### src/rtl/alu_result_fifo.sv
// alu_result_fifo: circular result buffer downstream of the 8-bit ALU.
// Captures {flags, sel, result} on push and exposes the head entry
// first-word fall-through, drained by a valid/ready consumer.
//
// Ports:
//   clk, rst_n            clock, async active-low reset
//   clr                   sync flush (pointers, count, drop_err)
//   in_valid/in_ready     push handshake (in_ready = !full)
//   in_result, in_sel     ALU result and op select to capture
//   out_valid/out_ready   pop handshake (out_valid = !empty)
//   out_result, out_sel   head entry contents
//   out_zero/carry/neg    head flags, stored at capture time
//   count                 entries held, 0..DEPTH
//   drop_err              sticky: push attempted while full
module alu_result_fifo #(
    parameter int DATA_W = 9,
    parameter int SEL_W  = 3,
    parameter int DEPTH  = 4
) (
    input  logic                     clk,
    input  logic                     rst_n,
    input  logic                     clr,
    input  logic                     in_valid,
    output logic                     in_ready,
    input  logic [DATA_W-1:0]        in_result,
    input  logic [SEL_W-1:0]         in_sel,
    output logic                     out_valid,
    input  logic                     out_ready,
    output logic [DATA_W-1:0]        out_result,
    output logic [SEL_W-1:0]         out_sel,
    output logic                     out_zero,
    output logic                     out_carry,
    output logic                     out_neg,
    output logic [$clog2(DEPTH):0]   count,
    output logic                     drop_err
);

    localparam int AW = $clog2(DEPTH);
    localparam int CW = AW + 1;

    logic [DATA_W-1:0] mem_result [DEPTH];
    logic [SEL_W-1:0]  mem_sel    [DEPTH];
    // {zero, carry, neg}
    logic [2:0]        mem_flags  [DEPTH];

    logic [AW-1:0] wr_ptr;
    logic [AW-1:0] rd_ptr;
    logic          push;
    logic          pop;
    logic [2:0]    in_flags;

    // Handshake flags come only from registered count, so there is
    // no path from in_valid to out_valid or out_ready to in_ready.
    assign in_ready  = (count != CW'(DEPTH));
    assign out_valid = (count != '0);

    assign push = in_valid & in_ready;
    assign pop  = out_valid & out_ready;

    // Top bit is carry/borrow; the one below is the 8-bit sign.
    assign in_flags = {
        (in_result[DATA_W-2:0] == '0),
        in_result[DATA_W-1],
        in_result[DATA_W-2]
    };

    assign out_result = mem_result[rd_ptr];
    assign out_sel    = mem_sel[rd_ptr];
    assign out_zero   = mem_flags[rd_ptr][2];
    assign out_carry  = mem_flags[rd_ptr][1];
    assign out_neg    = mem_flags[rd_ptr][0];

    always_ff @(posedge clk or negedge rst_n) begin
        if (!rst_n) begin
            wr_ptr   <= '0;
            rd_ptr   <= '0;
            count    <= '0;
            drop_err <= 1'b0;
            for (int i = 0; i < DEPTH; i++) begin
                mem_result[i] <= '0;
                mem_sel[i]    <= '0;
                mem_flags[i]  <= '0;
            end
        end else if (clr) begin
            wr_ptr   <= '0;
            rd_ptr   <= '0;
            count    <= '0;
            drop_err <= 1'b0;
        end else begin
            if (push) begin
                mem_result[wr_ptr] <= in_result;
                mem_sel[wr_ptr]    <= in_sel;
                mem_flags[wr_ptr]  <= in_flags;
                wr_ptr             <= wr_ptr + AW'(1);
            end
            if (pop) begin
                rd_ptr <= rd_ptr + AW'(1);
            end
            unique case ({push, pop})
                2'b10:   count <= count + CW'(1);
                2'b01:   count <= count - CW'(1);
                default: count <= count;
            endcase
            if (in_valid && !in_ready) begin
                drop_err <= 1'b1;
            end
        end
    end

endmodule

### config.mk
export PLATFORM = asap7
export DESIGN_NAME = alu_result_fifo
export DESIGN_NICKNAME = d
export VERILOG_FILES = /design/src/rtl/alu_result_fifo.sv
export SDC_FILE = /design/constraint.sdc
export NUM_CORES = 1
export LEC_CHECK = 0
export BUFFER_PORTS_ARGS = -buffer_cell BUFx2_ASAP7_75t_R
export CORE_MARGIN = 2.5
export CORE_UTILIZATION = 45
export CORNER = TC
export DETAILED_ROUTE_END_ITERATION = 12
export GPL_ROUTABILITY_DRIVEN = 0
export PLACE_DENSITY_LB_ADDON = 0.05
export SYNTH_ARGS = -nofsm -noshare
export SYNTH_HDL_FRONTEND = slang
export SYNTH_SLANG_ARGS = --single-unit
### constraint.sdc
# times in ps, capacitances in fF
create_clock -name clk -period 260 [get_ports clk]
set_input_delay 26 -clock clk [delete_from_list [all_inputs] [get_ports clk]]
set_output_delay 26 -clock clk [all_outputs]
set_load 2 [all_outputs]
### asap7_excerpts/config.mk
# Some lines of asap7/config.mk
# A value set with ?= is a default, which the design's own settings replace.
export DONT_USE_CELLS          = *x1p*_ASAP7* *xp*_ASAP7*
export DONT_USE_CELLS          += SDF* ICG*
export PLACE_DENSITY ?= 0.60
export MIN_ROUTING_LAYER       ?= M2
export MIN_CLK_ROUTING_LAYER   ?= M4
export MAX_ROUTING_LAYER       ?= M7
### asap7_excerpts/tech.lef
# Some lines of asap7/lef/asap7_tech_1x_201209.lef
LAYER M1
  TYPE ROUTING ;
  DIRECTION VERTICAL ;
  PITCH 0.036 ;
  WIDTH 0.018 ;
END M1
LAYER M2
  TYPE ROUTING ;
  DIRECTION HORIZONTAL ;
  WIDTH 0.018 ;
  PITCH 0.045 0.036 ;
END M2
LAYER M3
  TYPE ROUTING ;
  DIRECTION VERTICAL ;
  PITCH 0.036 ;
  WIDTH 0.018 ;
END M3
LAYER M4
  TYPE ROUTING ;
  DIRECTION HORIZONTAL ;
  PITCH 0.048 ;
  WIDTH 0.024 ;
END M4
LAYER M5
  TYPE ROUTING ;
  DIRECTION VERTICAL ;
  PITCH 0.048 ;
  WIDTH 0.024 ;
END M5
LAYER M6
  TYPE ROUTING ;
  DIRECTION HORIZONTAL ;
  PITCH 0.064 ;
  WIDTH 0.032 ;
END M6
LAYER M7
  TYPE ROUTING ;
  DIRECTION VERTICAL ;
  PITCH 0.064 ;
  WIDTH 0.032 ;
  TYPE ROUTING ;
  DIRECTION VERTICAL ;
END M7
# Some lines of asap7/lef/asap7sc7p5t_28_R_1x_220121a.lef
SITE asap7sc7p5t
  CLASS CORE ;
  SIZE 0.054 BY 0.270 ;
END asap7sc7p5t
### asap7_excerpts/setRC.tcl
# Some lines of asap7/setRC.tcl
# Resistance in kohm and capacitance in fF, per um of wire. Final timing uses extracted values instead.
set_layer_rc -layer M2 -resistance 4.62311E-02 -capacitance 1.84542E-01
set_layer_rc -layer M3 -resistance 3.63251E-02 -capacitance 1.53955E-01
set_layer_rc -layer M4 -resistance 2.03083E-02 -capacitance 1.89434E-01
set_layer_rc -layer M5 -resistance 1.93005E-02 -capacitance 1.71593E-01
set_layer_rc -layer M6 -resistance 1.18619E-02 -capacitance 1.76146E-01
set_layer_rc -layer M7 -resistance 1.25311E-02 -capacitance 1.47030E-01
set_wire_rc -signal -resistance 3.23151E-02 -capacitance 1.73323E-01
set_wire_rc -clock -resistance 5.13971E-02 -capacitance 1.44549E-01
### asap7_excerpts/cells.lib
/* An excerpt, not the whole library; the values are those that the flow read. It holds, for a
   selection of cell families, the type with the most total area after synthesis of the first run.
   Some cells of the worst setup path after synthesis of the first run are included. Delay tables
   are given for some arcs of that path, cut to the rows and columns near its slews and loads. Of an
   arc's conditions, only those that set its delay on the path are kept. Further tables are
   examples, with their first few index points only. All files have the units and conditions of the
   first. Everything else is left out. */
/* asap7/lib/NLDM/asap7sc7p5t_AO_RVT_TT_nldm_211120.lib.gz */
library (asap7sc7p5t_AO_RVT_TT_nldm_211120) {
  delay_model : table_lookup;
  capacitive_load_unit (1,ff);
  leakage_power_unit : "1pW";
  time_unit : "1ps";
  voltage_unit : "1V";
  nom_temperature : 25;
  nom_voltage : 0.7;
  operating_conditions (PVT_0P7V_25C) {
    process : 1;
    temperature : 25;
    voltage : 0.7;
  }
  lu_table_template (delay_template_7x7_x1) {
    variable_1 : input_net_transition;
    variable_2 : total_output_net_capacitance;
  }
  power_lut_template (power_template_7x7_x1) {
    variable_1 : input_transition_time;
    variable_2 : total_output_net_capacitance;
  }
  cell (AO21x1_ASAP7_75t_R) {
    area : 0.08748;
    leakage_power () {
      value : 121.333;
    }
    pin (Y) {
      direction : output;
      function : "(A1 * A2) + (B)";
      timing () {
        related_pin : "A2";
        timing_sense : positive_unate;
        timing_type : combinational;
        cell_fall (delay_template_7x7_x1) {
          index_1 ("5, 10");
          index_2 ("1.44, 2.88");
          values ( \
            "21.9158, 27.1458", \
            "23.341, 28.467" \
          );
        }
      }
      timing () {
        related_pin : "B";
        timing_sense : positive_unate;
        timing_type : combinational;
        when : "(!A1 * A2)";
        cell_fall (delay_template_7x7_x1) {
          index_1 ("10, 20, 40");
          index_2 ("0.72, 1.44");
          values ( \
            "22.0584, 25.1099", \
            "24.6174, 27.6486", \
            "28.9417, 32.0751" \
          );
        }
      }
      internal_power () {
        related_pin : "B";
        when : "(!A1 * !A2)";
        rise_power (power_template_7x7_x1) {
          index_1 ("5, 10");
          index_2 ("0.72, 1.44, 2.88");
          values ( \
            "0.101072, 0.105126, 0.108445", \
            "0.096912, 0.100737, 0.104178" \
          );
        }
      }
    }
    pin (A1) {
      direction : input;
      capacitance : 0.556025;
    }
    pin (A2) {
      direction : input;
      capacitance : 0.57002;
    }
    pin (B) {
      direction : input;
      capacitance : 0.570737;
    }
  }
}
/* asap7/lib/NLDM/asap7sc7p5t_INVBUF_RVT_TT_nldm_220122.lib.gz */
library (asap7sc7p5t_INVBUF_RVT_TT_nldm_211120) {
  lu_table_template (delay_template_7x7_x1) {
    variable_1 : input_net_transition;
    variable_2 : total_output_net_capacitance;
  }
  cell (BUFx2_ASAP7_75t_R) {
    area : 0.0729;
    pin (Y) {
      direction : output;
      function : "A";
      timing () {
        related_pin : "A";
        timing_sense : positive_unate;
        timing_type : combinational;
        cell_rise (delay_template_7x7_x1) {
          index_1 ("10, 20, 40");
          index_2 ("5.76, 11.52");
          values ( \
            "28.3809, 39.8884", \
            "31.5351, 43.0399", \
            "37.1229, 48.6769" \
          );
        }
        cell_fall (delay_template_7x7_x1) {
          index_1 ("20, 40");
          index_2 ("1.44, 2.88");
          values ( \
            "23.8343, 26.8191", \
            "30.2713, 33.4216" \
          );
        }
      }
    }
    pin (A) {
      direction : input;
      capacitance : 0.534279;
    }
  }
}
/* asap7/lib/NLDM/asap7sc7p5t_OA_RVT_TT_nldm_211120.lib.gz */
library (asap7sc7p5t_OA_RVT_TT_nldm_211120) {
  cell (OA21x2_ASAP7_75t_R) {
    area : 0.10206;
    leakage_power () {
      value : 177.822;
    }
    pin (Y) {
      direction : output;
      function : "(A1 * B) + (A2 * B)";
    }
    pin (A1) {
      direction : input;
      capacitance : 0.554684;
    }
    pin (A2) {
      direction : input;
      capacitance : 0.584891;
    }
    pin (B) {
      direction : input;
      capacitance : 0.572654;
    }
  }
}
/* asap7/lib/NLDM/asap7sc7p5t_SEQ_RVT_TT_nldm_220123.lib */
library (asap7sc7p5t_SEQ_RVT_TT_nldm_220123) {
  lu_table_template (delay_template_7x7) {
    variable_1 : input_net_transition;
    variable_2 : total_output_net_capacitance;
  }
  power_lut_template (passive_power_template_7x1) {
    variable_1 : input_transition_time;
  }
  cell (DFFASRHQNx1_ASAP7_75t_R) {
    area : 0.37908;
    leakage_power () {
      value : 288.555;
    }
    pin (QN) {
      direction : output;
      function : "IQN";
      timing () {
        related_pin : "CLK";
        timing_sense : non_unate;
        timing_type : rising_edge;
        cell_rise (delay_template_7x7) {
          index_1 ("5, 10");
          index_2 ("0.72, 1.44, 2.88");
          values ( \
            "51.286, 56.4726, 65.0016", \
            "53.0107, 58.1956, 66.7304" \
          );
        }
      }
    }
    pin (CLK) {
      direction : input;
      capacitance : 0.462899;
      internal_power () {
        when : "(!D * !RESETN * !SETN * !QN)";
        rise_power (passive_power_template_7x1) {
          index_1 ("5, 10, 20");
          values ( \
            "0.267014, 0.264108, 0.259228" \
          );
        }
      }
    }
    pin (D) {
      direction : input;
      capacitance : 0.561679;
    }
    pin (RESETN) {
      direction : input;
      capacitance : 0.73979;
    }
    pin (SETN) {
      direction : input;
      capacitance : 1.07945;
    }
    ff (IQN,IQNN) {
      clear : "!SETN";
      clocked_on : "CLK";
      next_state : "!D";
      preset : "!RESETN";
    }
  }
}
/* asap7/lib/NLDM/asap7sc7p5t_SIMPLE_RVT_TT_nldm_211120.lib.gz */
library (asap7sc7p5t_SIMPLE_RVT_TT_nldm_211120) {
  lu_table_template (delay_template_7x7_x1) {
    variable_1 : input_net_transition;
    variable_2 : total_output_net_capacitance;
  }
  cell (AND3x1_ASAP7_75t_R) {
    area : 0.08748;
    leakage_power () {
      value : 100.76;
    }
    pin (Y) {
      direction : output;
      function : "(A * B * C)";
    }
    pin (A) {
      direction : input;
      capacitance : 0.589755;
    }
    pin (B) {
      direction : input;
      capacitance : 0.553015;
    }
    pin (C) {
      direction : input;
      capacitance : 0.55229;
    }
  }
  cell (NOR2x1_ASAP7_75t_R) {
    area : 0.08748;
    pin (Y) {
      direction : output;
      function : "(!A * !B)";
      timing () {
        related_pin : "A";
        timing_sense : negative_unate;
        timing_type : combinational;
        cell_fall (delay_template_7x7_x1) {
          index_1 ("40, 80, 160");
          index_2 ("0.72, 1.44, 2.88");
          values ( \
            "18.1092, 21.9899, 28.065", \
            "24.4864, 29.4085, 37.7984", \
            "33.0952, 39.8485, 51.2644" \
          );
        }
      }
    }
    pin (A) {
      direction : input;
      capacitance : 1.00136;
    }
    pin (B) {
      direction : input;
      capacitance : 1.01718;
    }
  }
  cell (OR3x1_ASAP7_75t_R) {
    area : 0.08748;
    leakage_power () {
      value : 98.7865;
    }
    pin (Y) {
      direction : output;
      function : "(A) + (B) + (C)";
    }
    pin (A) {
      direction : input;
      capacitance : 0.591509;
    }
    pin (B) {
      direction : input;
      capacitance : 0.553062;
    }
    pin (C) {
      direction : input;
      capacitance : 0.553348;
    }
  }
}
After elaboration in Yosys (flattened, before gate mapping)
Index checks and enable logic that the tools add are counted.
{ "totals": {"output_inout_bits": 21, "elab_cells": 65, "register_bits": 68, "input_bits": 17} }
{ "classes": {"n_reduce_logical": 10, "n_eq_ne": 3, "bitwise": 5, "addsub": 4, "order_cmp": 3, "muxes": 24} }
{ "ops": {"columns": ["operator", "count"], "rows": [
  ["$bwmux W36", 1],
  ["$mux W9", 3],
  ["$bwmux W12", 2],
  ["$bmux W9 S2", 1],
  ["$demux W9 S2", 1],
  ["$mux W3", 6],
  ["$bmux W3 S2", 2],
  ["$logic_not A8 Y1", 1],
  ["$mux W2", 4],
  ["$demux W3 S2", 1],
  ["$ge A3 B3 Y1 const B", 2],
  ["$not A2 Y3", 2],
  ["$pmux W3 S2", 1],
  ["$reduce_bool A2 Y1", 3],
  ["$reduce_bool A3 Y1", 2],
  ["$add A2 B1 Y2 const B", 2],
  ["$add A3 B1 Y3 const B", 1],
  ["$lt A3 B1 Y1 const B", 1],
  ["$ne A3 B3 Y1 const B", 1],
  ["$sub A3 B1 Y3 const B", 1],
  ["$and A1 B1 Y1", 2],
  ["$eq A2 B1 Y1 const B", 1],
  ["$eq A2 B2 Y1 const B", 1],
  ["$logic_and A1 B1 Y1", 2],
  ["4 further kinds", 5]
]} }

Logic depth before layout (Yosys ltp)
Gate-level depths: netlist of the first run.
{ "depth": {"depth_word": 6, "mapped_depth": 7, "ltp_nobuf": 5} }

Worst setup path before layout of the first run
No wires, ideal clock.
{ "synth_path": {"kind": "reg2out", "start": "reg rd_ptr[0]", "end": "out out_result[8]", "t_arrival_ps": 217.3, "path_slack_ps": 16.7, "stages_incl_launch_ff": 7, "n_path_buf": 3, "required_time_ps": 234.0, "cell_sequence": "DFFASRHQNx1 -> BUFx2 -> BUFx2 -> NOR2x1 -> AO21x1 -> AO21x1 -> BUFx2"} }
{ "synth_via": {"elab_chain_cells": 4} }
{ "synth_rtl": {"columns": ["item", "line_no", "rtl"], "rows": [
  ["from (decl)", "47", "logic [AW-1:0] rd_ptr;"],
  ["from (signal assigned)", "97", "rd_ptr <= rd_ptr + AW'(1);"],
  ["$not A2 Y3 (not written as such)", "67", "assign out_result = mem_result[rd_ptr];"],
  ["$bmux W9 S2", "67", null],
  ["$mux W9 (not written as such) (2 in series)", "67", null],
  ["to (decl)", "29", "output logic [DATA_W-1:0] out_result,"]
]} }
Every way passes these cells. The select of a mux whose other input is x is not followed.

Final worst setup path of the first run
{ "layout_path": {"start": "reg rd_ptr[0]", "end": "out out_carry"} }
{ "layout_via": {"elab_chain_cells": 4} }
{ "layout_rtl": {"columns": ["item", "line_no", "rtl"], "rows": [
  ["$not A2 Y3 (not written as such)", "70", "assign out_carry = mem_flags[rd_ptr][1];"],
  ["$bmux W3 S2", "70", null],
  ["$mux W3 (2 in series)", null, null],
  ["to (decl)", "32", "output logic out_carry,"]
]} }
Every way passes these cells. The select of a mux whose other input is x is not followed.

Use of the excerpt's cells after synthesis of the first run
{ "synth_cells_by_type": {"columns": ["lib_cell", "count", "total_area_um2"], "rows": [
  ["DFFASRHQNx1", 60, 22.745],
  ["AO21x1", 44, 3.849],
  ["OR3x1", 33, 2.887],
  ["OA21x2", 27, 2.756],
  ["AND3x1", 31, 2.712],
  ["NOR2x1", 15, 1.312],
  ["BUFx2", 14, 1.021],
  ["types not in the excerpt (20)", 135, 11.066],
  ["all cells", 359, 48.347]
]} }

Slew, load and delay along the worst setup path after synthesis of the first run
No wires, ideal clock.
{ "synth_path_start": {"kind": "reg2out", "launch_clk_at_ps": 0.0} }
{ "synth_arcs": {"columns": ["lib_cell", "arc", "edge_in_out", "input_slew_ps", "fanout", "load_fF", "arc_delay_ps"], "rows": [
  ["DFFASRHQNx1", "CLK to QN", "rise to rise", 0.0, 1, 0.53, 48.2],
  ["BUFx2", "A to Y", "rise to rise", 17.2, 9, 6.33, 31.8],
  ["BUFx2", "A to Y", "rise to rise", 31.4, 10, 9.90, 43.0],
  ["NOR2x1", "A to Y", "rise to fall", 47.0, 1, 0.57, 18.4],
  ["AO21x1", "B to Y", "fall to fall", 17.9, 1, 0.57, 23.4],
  ["AO21x1", "A2 to Y", "fall to fall", 9.0, 2, 2.53, 27.0],
  ["BUFx2", "A to Y", "fall to fall", 21.6, 1, 2.00, 25.5]
]} }
{ "synth_capture": {"t_arrival_ps": 217.3, "required_time_ps": 234.0, "path_slack_ps": 16.7} }

==> results.tsv, run 1 <==
stage	metric	value	unit
routing	firstDrtPassIters	4	
floorplan	coreArea	103	um^2
routing	via_count	3677	
routing	wl_m3	552	um
yosys	syn_inst	359	
yosys	syn_avg_cell_area	0.135	um^2
cts	cts-htree-levels	3	
critical_path	timing.critical_path.from	rd_ptr[0]	
cts	cts_root_buf	BUFx2	
global_routing	track_usage	6.22	%
routing	via_per_inst	6.47	
worst_hold_path	hp-start	in_result[3]	
routing	drt_iter0_drc	87	
job	cap_violations	0	
cells_and_area	final_cell_mix	BUFx2, DFFASRHQNx1, TIEHIx1	
floorplan	rows	37	
cells_and_area	postLayoutCoreUtil	58.4	%
sta	fmaxAchievable	3410	MHz
run_status	violations	setup timing	
floorplan	die_height	15.4	um
global_routing	grt_max_degree	36	
pwr	power_frac_comb	34.2	%
cells_and_area	nets	506	
cts	clk_latency	62	ps
routing	antenna_left	0	
routing	route.m4.wl	113	um
sta	setup_violations	15	
global_routing	grt_pass1_wl	1.81	mm
pwr	clockPowerShare	21.7	%
floorplan	io_pins	38	
cts	cts_made_buffers	9	
routing	top_layer_used	M5	
cells_and_area	nFillCells	626	
cells_and_area	antenna_cells	0	
critical_path	worstPathArrival	267	ps
pwr	p_sw	288	uW
cts	cts_buffer_depth	2	
sta	rsz0062_at_grt	true	
pwr	power	898	uW
yosys	synth_area	48.3	um^2
critical_path	cp-end-kind	output port	
yosys	ys_seq_area_share	47.0	%
routing	m2_length	473	um
pwr	seqPwrFrac	44.1	%
routing	routed_wirelength	1.18	mm
critical_path	criticalPathCategory	reg2out	
cells_and_area	drive_above_1_share	34.6	%
pwr	pwr_density_cell	14900	nW/um^2
routing	drc	0	
pwr	switching_share	32.0	%
cells_and_area	seq_area	22.7	um^2
cells_and_area	area_growth	24.4	%
sta	finalHoldViolations	0	
yosys	synthDistinctLibCells	27	
sta	drv_slew	0	
sta	clock_skew	5.64	ps
routing	routedWlPerCell	2.08	um
critical_path	r2r-start	wr_ptr[0]	
pwr	leakage	44.4	nW
place	portBuffers	37	
run_status	status	finished, violations left	
global_routing	overflow	0	
yosys	ys_seq_elements	60	
cells_and_area	multi_input_area	20.8	um^2
sta	maxSlewHeadroom	65.1	%
critical_path	cp.required	234	ps
place	postPlaceCellArea	54.9	um^2
worst_hold_path	hold_path.class	in2reg	
sta	timing.setup.tns	-469	ps
place	place_hpwl	726	um
floorplan	initial_core_util	46.9	%
sta	finalCritPeriodShare	113	%
yosys	yosysWarnings	1	
place	post-place-ws	20.0	ps
floorplan	chipWidth	15.4	um
cts	cts.sinks	60	
cts	cts_tree	done	
sta	fin_ws	-33.2	ps
cts	clk_pin_slew	31	ps
critical_path	worstSetupStartpointType	register	
sta	fin_crit	293	ps
cells_and_area	fin_area	60.2	um^2
pwr	p_int	610	uW
sta	tightest_slew	112	ps
pwr	peakVddDrop	0.00473	V
floorplan	dieArea	236	um^2
critical_path	worst-path-max-fanout	7	
global_routing	grt_pass1_vias	3374	
==> worst paths after layout <==
kind	to	slack, ps	cells past startpoint
min in group asynchronous	mem_result[25]	19	5
min reg2reg	mem_flags[2]	56	1
max in group asynchronous	mem_result[5]	156	6
max	out_carry	-33	6
min	mem_result[21]	7	3
max reg2reg	mem_sel[4]	6	5
==> worst max-delay path, stage by stage, from the launching register on <==
cell and delay, ps:
DFFASRHQNx1 62, BUFx6f 27, BUFx12f 21, NAND2x2 8, OA211x2 35, AO21x1 26
BUFx3 21
==> final cells by class <==
| type | instances | area share (%) |
|---|---|---|
| flip-flops and latches | 60 | 37.8 |
| well taps | 74 | 3.59 |
| repair buffers | 86 | 12.6 |
| multi-input cells | 212 | 34.6 |
| tie cells | 60 | 4.36 |
| inverters | 60 | 4.41 |
| clock buffers | 16 | 2.67 |
==> power groups by stage <==
stage	clock network (mW)	registers (mW)	logic, mW
floorplan	0	0.395	0.228
global placement	0	0.401	0.278
detailed placement	0	0.402	0.279
CTS	0.197	0.394	0.302
global route	0.207	0.401	0.327
finish	0.195	0.396	0.307
==> registers in the layout (all words and copies together) (netlist names) <==
| register | cells |
|---|---|
| rd_ptr | 2 |
| mem_result | 32 |
| count | 3 |
| drop_err | 1 |
| mem_sel | 12 |
| mem_flags | 8 |
| wr_ptr | 2 |
==> stage by stage <==
stage,hold WS (ps),instances
6_report,6.99,568
5_1_grt,0.168,568
4_1_cts,1.13,562
3_5_place_dp,46.4,519
3_3_place_gp,47.0,519
2_1_floorplan,4.84,418
==> cells by family (layout without fill, tap and decap cells) <==
logic type	Yosys count	in the layout	synth area share (%)
AOI/OAI and AO/OA	101	101	20.7
xor gates and xnor gates	4	4	1.36
buffers and inverters	87	162	10.8
DFF	60	60	47.0
other	1	60	0.0905
and+or+nand+nor	106	107	20.0
==> routing by layer <==
metal / vias up / GRT usage, %
M7: - / 0
M6: 0 / 0
M5: 0 / 2.00
M4: 36 / 2.10
M3: 205 / 11.4
M2: 2058 / 15.0
M1: 1378 / -
==> what timing repair did <==
item / 4_1_cts / 5_1_grt
hold buffers: 17 / 4
gates cloned: 5 / 1
hold endpoints to repair: 49 / 5
pin swaps: 2 / 5
gates resized for setup: 24 / 8
setup buffers: 5 / 1
setup endpoints to repair: 16 / 28
==> cell usage after synthesis (all sizes together) <==
library cell	n	area, um^2
OA21	27	2.76
AND2	5	0.437
OAI21	5	0.583
AOI21	3	0.350
AO21	51	4.56
OR5	1	0.117
OR3	33	2.89
AND3	32	2.92
INV	60	2.64
DFFASRHQN	60	22.7
AOI22	1	0.146
BUF	27	2.57
OR4	1	0.102
TIEHI	1	0.0437
NOR2	16	1.46
NAND2	17	1.66
XNOR2	4	0.656
OR2	1	0.0875
OA211	14	1.63
Note: power is estimated with default switching activity, not from simulation.
==> run 2: changes to the inputs <==
--- a/config.mk
+++ b/config.mk
@@ -5,6 +5,7 @@
 export SDC_FILE = /design/constraint.sdc
 export NUM_CORES = 1
 export LEC_CHECK = 0
+export ABC_AREA = 1
 export BUFFER_PORTS_ARGS = -buffer_cell BUFx2_ASAP7_75t_R
 export CORE_MARGIN = 2.5
 export CORE_UTILIZATION = 45
==> run 2 against run 1 <==
Sequential share of layout area shrank 4.2 points. Non-clock buffer count rose by 10. Clock power is 15% higher. Flip-flop and latch count unchanged. Area after synthesis up 7.8%. Register-to-register slack got worse by 14 ps. Synthesized cell count up 4.7%. Sequential power rose by 23%. Hold slack improved by 0.47 ps. The flow still finishes with violations (setup timing).
==> results.tsv, run 2 <==
stage	metric	value	unit
cells_and_area	drive_above_1_share	34.2	%
routing	antenna_left	0	
sta	finalCritPeriodShare	111	%
yosys	synth_most_common_cell	AO21x1	
routing	wl_m3	637	um
sta	whs	7.46	ps
sta	rsz0062_at_grt	true	
cts	cts_tree	done	
routing	route.m4.wl	117	um
yosys	synthTopCellsByArea	DFFASRHQNx1, AO21x1, NAND2x1	
worst_hold_path	hold_path.class	in2reg	
place	place_hpwl	786	um
cells_and_area	final_common_cell	AO21x1	
cells_and_area	antenna_cells	0	
sta	fin_crit	289	ps
global_routing	grt_pass1_wl	1.85	mm
global_routing	overflow	0	
cts	cts.sinks	60	
cells_and_area	area_growth	29.9	%
yosys	yosysWarnings	1	
cells_and_area	final_cell_mix	AO21x1, DFFASRHQNx1, TIEHIx1	
cts	clk_latency	61	ps
job	cap_violations	0	
pwr	peakVddDrop	0.00940	V
critical_path	worst-path-max-fanout	28	
routing	via_count	3863	
worst_hold_path	whs_path_depth	4	
routing	firstDrtPassIters	3	
place	postPlaceCellArea	61.0	um^2
cts	cts-htree-levels	3	
yosys	syn_avg_cell_area	0.139	um^2
sta	drv_slew	0	
sta	tightest_slew	89.5	ps
critical_path	r2r-end	mem_result[7]	
floorplan	initial_core_util	46.3	%
yosys	synth_top_cell_area_share	43.7	%
sta	fmaxAchievable	3460	MHz
cts	clk_pin_slew	20	ps
routing	routedWlPerCell	2.07	um
routing	m2_length	449	um
worst_hold_path	hold_end	mem_sel[6]	
routing	drc	0	
floorplan	chipWidth	15.8	um
routing	drt_iter0_drc	36	
yosys	yosys.area.top_type	DFFASRHQNx1	
critical_path	rrSetupSlack	-8	ps
cells_and_area	fin_area	67.7	um^2
critical_path	worstSetupStartpointType	register	
worst_hold_path	hp-start	in_sel[0]	
sta	maxSlewHeadroom	72.0	%
yosys	syn_inst	376	
critical_path	criticalPathCategory	reg2out	
run_status	violations	setup timing	
critical_path	cp.required	234	ps
sta	fin_ws	-29.1	ps
global_routing	grt_pass1_vias	3576	
global_routing	grt_max_degree	45	
pwr	leakage	52.0	nW
place	place_inst	556	
floorplan	coreArea	113	um^2
cts	cts_buffer_depth	2	
sta	finalHoldViolations	0	
cts	cts_made_buffers	9	
yosys	ys_seq_elements	60	
run_status	status	finished, violations left	
yosys	ys_seq_area_share	43.7	%
yosys	async_flop_share	100	%
sta	clock_skew	3.34	ps
yosys	synth_common_cells	AO21x1, NAND2x1, DFFASRHQNx1	
cells_and_area	largestRegisters	mem_result x32, mem_sel x12, mem_flags x8	
sta	setup_violations	36	
cells_and_area	nets	538	
routing	via_per_inst	6.40	
critical_path	cp-end-kind	output port	
floorplan	io_pins	38	
pwr	pwr_density_cell	21600	nW/um^2
cells_and_area	nFillCells	623	
yosys	ys.flop_type	DFFASRHQNx1	
cells_and_area	top_register	mem_result	
critical_path	worstRegToRegCells	8	
global_routing	track_usage	5.84	%
floorplan	rows	39	
critical_path	r2r-start	count[1]	
floorplan	die_height	15.8	um
yosys	synth_area	52.1	um^2
place	portBuffers	37	
critical_path	worstPathArrival	263	ps
routing	routed_wirelength	1.25	mm
sta	timing.setup.tns	-442	ps
place	post-place-ws	-2.07	ps
cells_and_area	fin_cells	604	
cells_and_area	largest_reg_flops	32	
yosys	synthDistinctLibCells	26	
cts	cts_root_buf	BUFx4	
floorplan	dieArea	248	um^2
[run 2: kinds of logic after synthesis]
kind of cell	Yosys count	synth area share, %
flops	60	43.7
other cells	1	0.0840
compound gates	132	24.2
simple gates	121	24.2
xor+xnor	1	0.308
buf+inv	61	7.53
[run 2: metrics by stage]
stage          util, %  power, mW
2_1_floorplan        -      0.998
3_5_place_dp      54.2       1.15
3_3_place_gp      54.2       1.15
4_1_cts           57.4       1.41
5_1_grt           60.1       1.52
6_report          60.1       1.46
[run 2: final cells by class]
type | instances | area (um^2) | share of cell area [%]
Multi-Input combinational cell | 257 | 27.4 | 40.5
Sequential cell | 60 | 22.7 | 33.6
Timing Repair Buffer | 96 | 9.10 | 13.4
Tie cell | 60 | 2.62 | 3.88
Tap cell | 78 | 2.27 | 3.36
Clock buffer | 16 | 1.87 | 2.76
Inverter | 37 | 1.65 | 2.44
[run 2: what timing repair did]
action | CTS | global route
endpoints found under the setup margin | 18 | 66
setup buffers | 3 | 8
pin swaps | 1 | 40
hold endpoints to repair | 65 | 5
cloned | 0 | 5
resized for setup | 13 | 35
hold buffers | 15 | 1
[run 2: worst max-delay path, stage by stage, from the launching register on]
cell and delay [ps]:
DFFASRHQNx1 70, BUFx10 39, AO21x1 25, AO21x1 25
NAND2x1 16, BUFx2 24
[run 2: layer usage]
metal / global-route usage (%) / vias up / part of all wire (%)
M4: 1.87 / 37 / 9.4
M3: 12.0 / 208 / 51
M2: 12.6 / 2169 / 36
M6: 0 / 0 / 0
M7: 0 / - / 0
M5: 1.86 / 0 / 3.5
M1: - / 1449 / -
[run 2: worst max-delay path by stage]
| stage | start | to | slack [ps] | depth (start not counted) |
|---|---|---|---|---|
| floorplan | count[1] | mem_flags[5] | -8 | 7 |
| global placement | count[0] | mem_flags[11] | 0.5 | 6 |
| detailed placement | count[0] | mem_flags[11] | -2 | 6 |
| CTS | rd_ptr[0] | out_carry | -31 | 6 |
| global route | rd_ptr[0] | out_carry | -41 | 5 |
| finish | rd_ptr[0] | out_carry | -29 | 5 |
[run 2: where the power goes]
part | switching [mW] | internal (mW)
sequential | 0.0652 | 0.424
combinational | 0.374 | 0.372
clock | 0.0977 | 0.127
==> run 3: changes to the inputs <==
--- a/config.mk
+++ b/config.mk
@@ -12,6 +12,7 @@
 export CORNER = TC
 export DETAILED_ROUTE_END_ITERATION = 12
 export GPL_ROUTABILITY_DRIVEN = 0
+export GPL_TIMING_DRIVEN = 0
 export PLACE_DENSITY_LB_ADDON = 0.05
 export SYNTH_ARGS = -nofsm -noshare
 export SYNTH_HDL_FRONTEND = slang
==> run 3 against run 2 <==
The flow still finishes with violations (setup timing). Hold slack lost 2.6 ps. Combinational power shrank 2%. Cell count rose by 1.3%. Die area did not move. Critical endpoint is now out_result[7]. Largest power group unchanged.
==> results.tsv, run 3 (synthesis gave the netlist of run 2 again) <==
stage	metric	value	unit
sta	drv_slew	0	
floorplan	chipWidth	15.8	um
routing	via_per_inst	6.34	
place	place_hpwl	818	um
global_routing	grt_max_degree	61	
global_routing	use_m2	14.0	%
sta	fin_crit	307	ps
routing	antenna_left	0	
cts	cts_buffer_depth	2	
worst_hold_path	hold_path.class	in2reg	
cells_and_area	largestRegisters	mem_result x32, mem_sel x12, mem_flags x8	
global_routing	grt_pass1_wl	1.90	mm
sta	finalCritPeriodShare	118	%
pwr	peakVddDrop	0.00947	V
routing	firstDrtPassIters	2	
global_routing	grt_pass1_vias	3452	
sta	rsz0062_at_grt	true	
critical_path	crit_buf_inv	4	
critical_path	cpMostUsedCell	BUFx6f	
floorplan	dieArea	248	um^2
sta	tightest_slew	286	ps
routing	routedWlPerCell	2.05	um
global_routing	use_m3	12.1	%
routing	via_count	3883	
cells_and_area	largest_reg_flops	32	
critical_path	criticalPathCategory	reg2out	
cells_and_area	final_cell_mix	AO21x1, NAND2x1, DFFASRHQNx1, TIEHIx1, BUFx2	
critical_path	slowest_delay	70	ps
cts	cts_root_buf	BUFx4	
sta	timing.setup.tns	-586	ps
critical_path	cp-end-kind	output port	
floorplan	die_height	15.8	um
critical_path	worst_path_max_delay_cell	DFFASRHQNx1	
routing	routed_wirelength	1.25	mm
critical_path	worst-path-max-fanout	10	
floorplan	rows	39	
critical_path	worstPathArrival	281	ps
critical_path	worstSetupStartpointType	register	
global_routing	grt_util_m4	1.92	%
job	cap_violations	0	
cells_and_area	nets	546	
routing	drt_iter0_drc	73	
cells_and_area	drive_above_1_share	31.6	%
critical_path	worstPathCellList	BUFx6f > BUFx6f > AO21x1 > AO21x1 > NAND2x1 > BUFx3 > BUFx6f	
place	portBuffers	37	
sta	fmaxAchievable	3250	MHz
sta	setup_violations	15	
floorplan	io_pins	38	
floorplan	initial_core_util	46.3	%
floorplan	coreArea	113	um^2
global_routing	grt-busiest-layer	M2	
sta	clock_skew	3.99	ps
sta	maxSlewHeadroom	10.7	%
pwr	pwr_density_cell	21500	nW/um^2
cells_and_area	final_common_cell	AO21x1	
cells_and_area	nFillCells	668	
cts	clk_latency	61	ps
run_status	status	finished, violations left	
cts	clk_pin_slew	20	ps
global_routing	overflow	0	
cells_and_area	antenna_cells	0	
cts	cts-htree-levels	3	
global_routing	track_usage	6.17	%
sta	whs	4.83	ps
run_status	violations	setup timing	
critical_path	cp.required	234	ps
cts	cts.sinks	60	
cts	cts_tree	done	
routing	drc	0	
critical_path	cp_top_family	buffers and inverters	
cts	cts_made_buffers	9	
cells_and_area	top_register	mem_result	
sta	fin_ws	-47.3	ps
pwr	leakage	52.8	nW
cells_and_area	area_growth	28.7	%
sta	finalHoldViolations	0	
[run 3: changes by cell type in the layout (fill, tap and decap cells not counted)]
| cell | change |
|---|---|
| AND3x4 | -2 |
| BUFx12f | +3 |
| BUFx2 | +6 |
| BUFx3 | +6 |
| BUFx6f | -2 |
| BUFx8 | -2 |
| INVx1 | -1 |
| INVx2 | +1 |
| NAND2x1 | +20 |
| NAND2x2 | -21 |
[run 3: area by class of cell]
cell class	instances	area [um^2]	share of cell area [%]
Sequential cell	60	22.7	33.9
Clock buffer	16	1.79	2.67
Inverter	37	1.66	2.48
Buffer	24	3.13	4.67
Timing Repair Buffer	83	7.14	10.7
Multi-Input combinational cell	254	25.7	38.3
Tap cell	78	2.27	3.39
Tie cell	60	2.62	3.91
[run 3: worst register-to-register path, delay by kind of cell (launching register included)]
kind	cells	stage delay, ps
and+or+nand+nor	3	70
DFF	1	60
buffers and inverters	3	64
AOI/OAI and AO/OA	2	45
[run 3: stage by stage]
step	area (um^2)	utilization, %	std cells	power, mW	worst slack (ps)
after CTS	66.3	58.9	606	1.44	-48.9
after detailed placement	59.9	53.2	550	1.14	-31.7
final	67.1	59.6	612	1.44	-47.3
after floorplan	55.0	-	435	0.998	-7.78
after global routing	67.1	59.6	612	1.50	-59.7
after global placement	59.9	53.2	550	1.13	-31.8
[run 3: timing repair]
action	CTS	global route
hold endpoints to repair	50	0
pin swaps	8	9
setup buffers	24	4
gates resized for setup	38	8
hold buffers	13	0
endpoints found under the setup margin	60	48
cloned	3	2
[run 3: power breakdown]
group	leakage [nW]	total [mW]	switching, mW	internal [mW]
logic	40.0	0.732	0.368	0.364
clock network	2.20	0.219	0.0976	0.122
registers	10.5	0.488	0.0634	0.424
[run 3: path summary, 6_finish.rpt]
kind                       slack, ps  depth (start not counted)     startpoint              to
max                              -47                          7      rd_ptr[0]   out_result[7]
max reg2reg                        4                          8       count[0]  mem_result[11]
min                                5                          4      in_sel[2]     mem_sel[11]
min reg2reg                       66                          2  mem_result[7]   mem_result[7]
min in group asynchronous         18                          1          rst_n  mem_result[13]
max in group asynchronous        179                          1          rst_n      mem_sel[0]
[run 3: per-layer routing]
layer	vias up	wire, um	share of wire [%]
M1	1460	-	-
M2	2192	483	39
M3	192	617	49
M4	39	108	8.6
M5	0	44	3.5
M6	0	0	0
M7	-	0	0
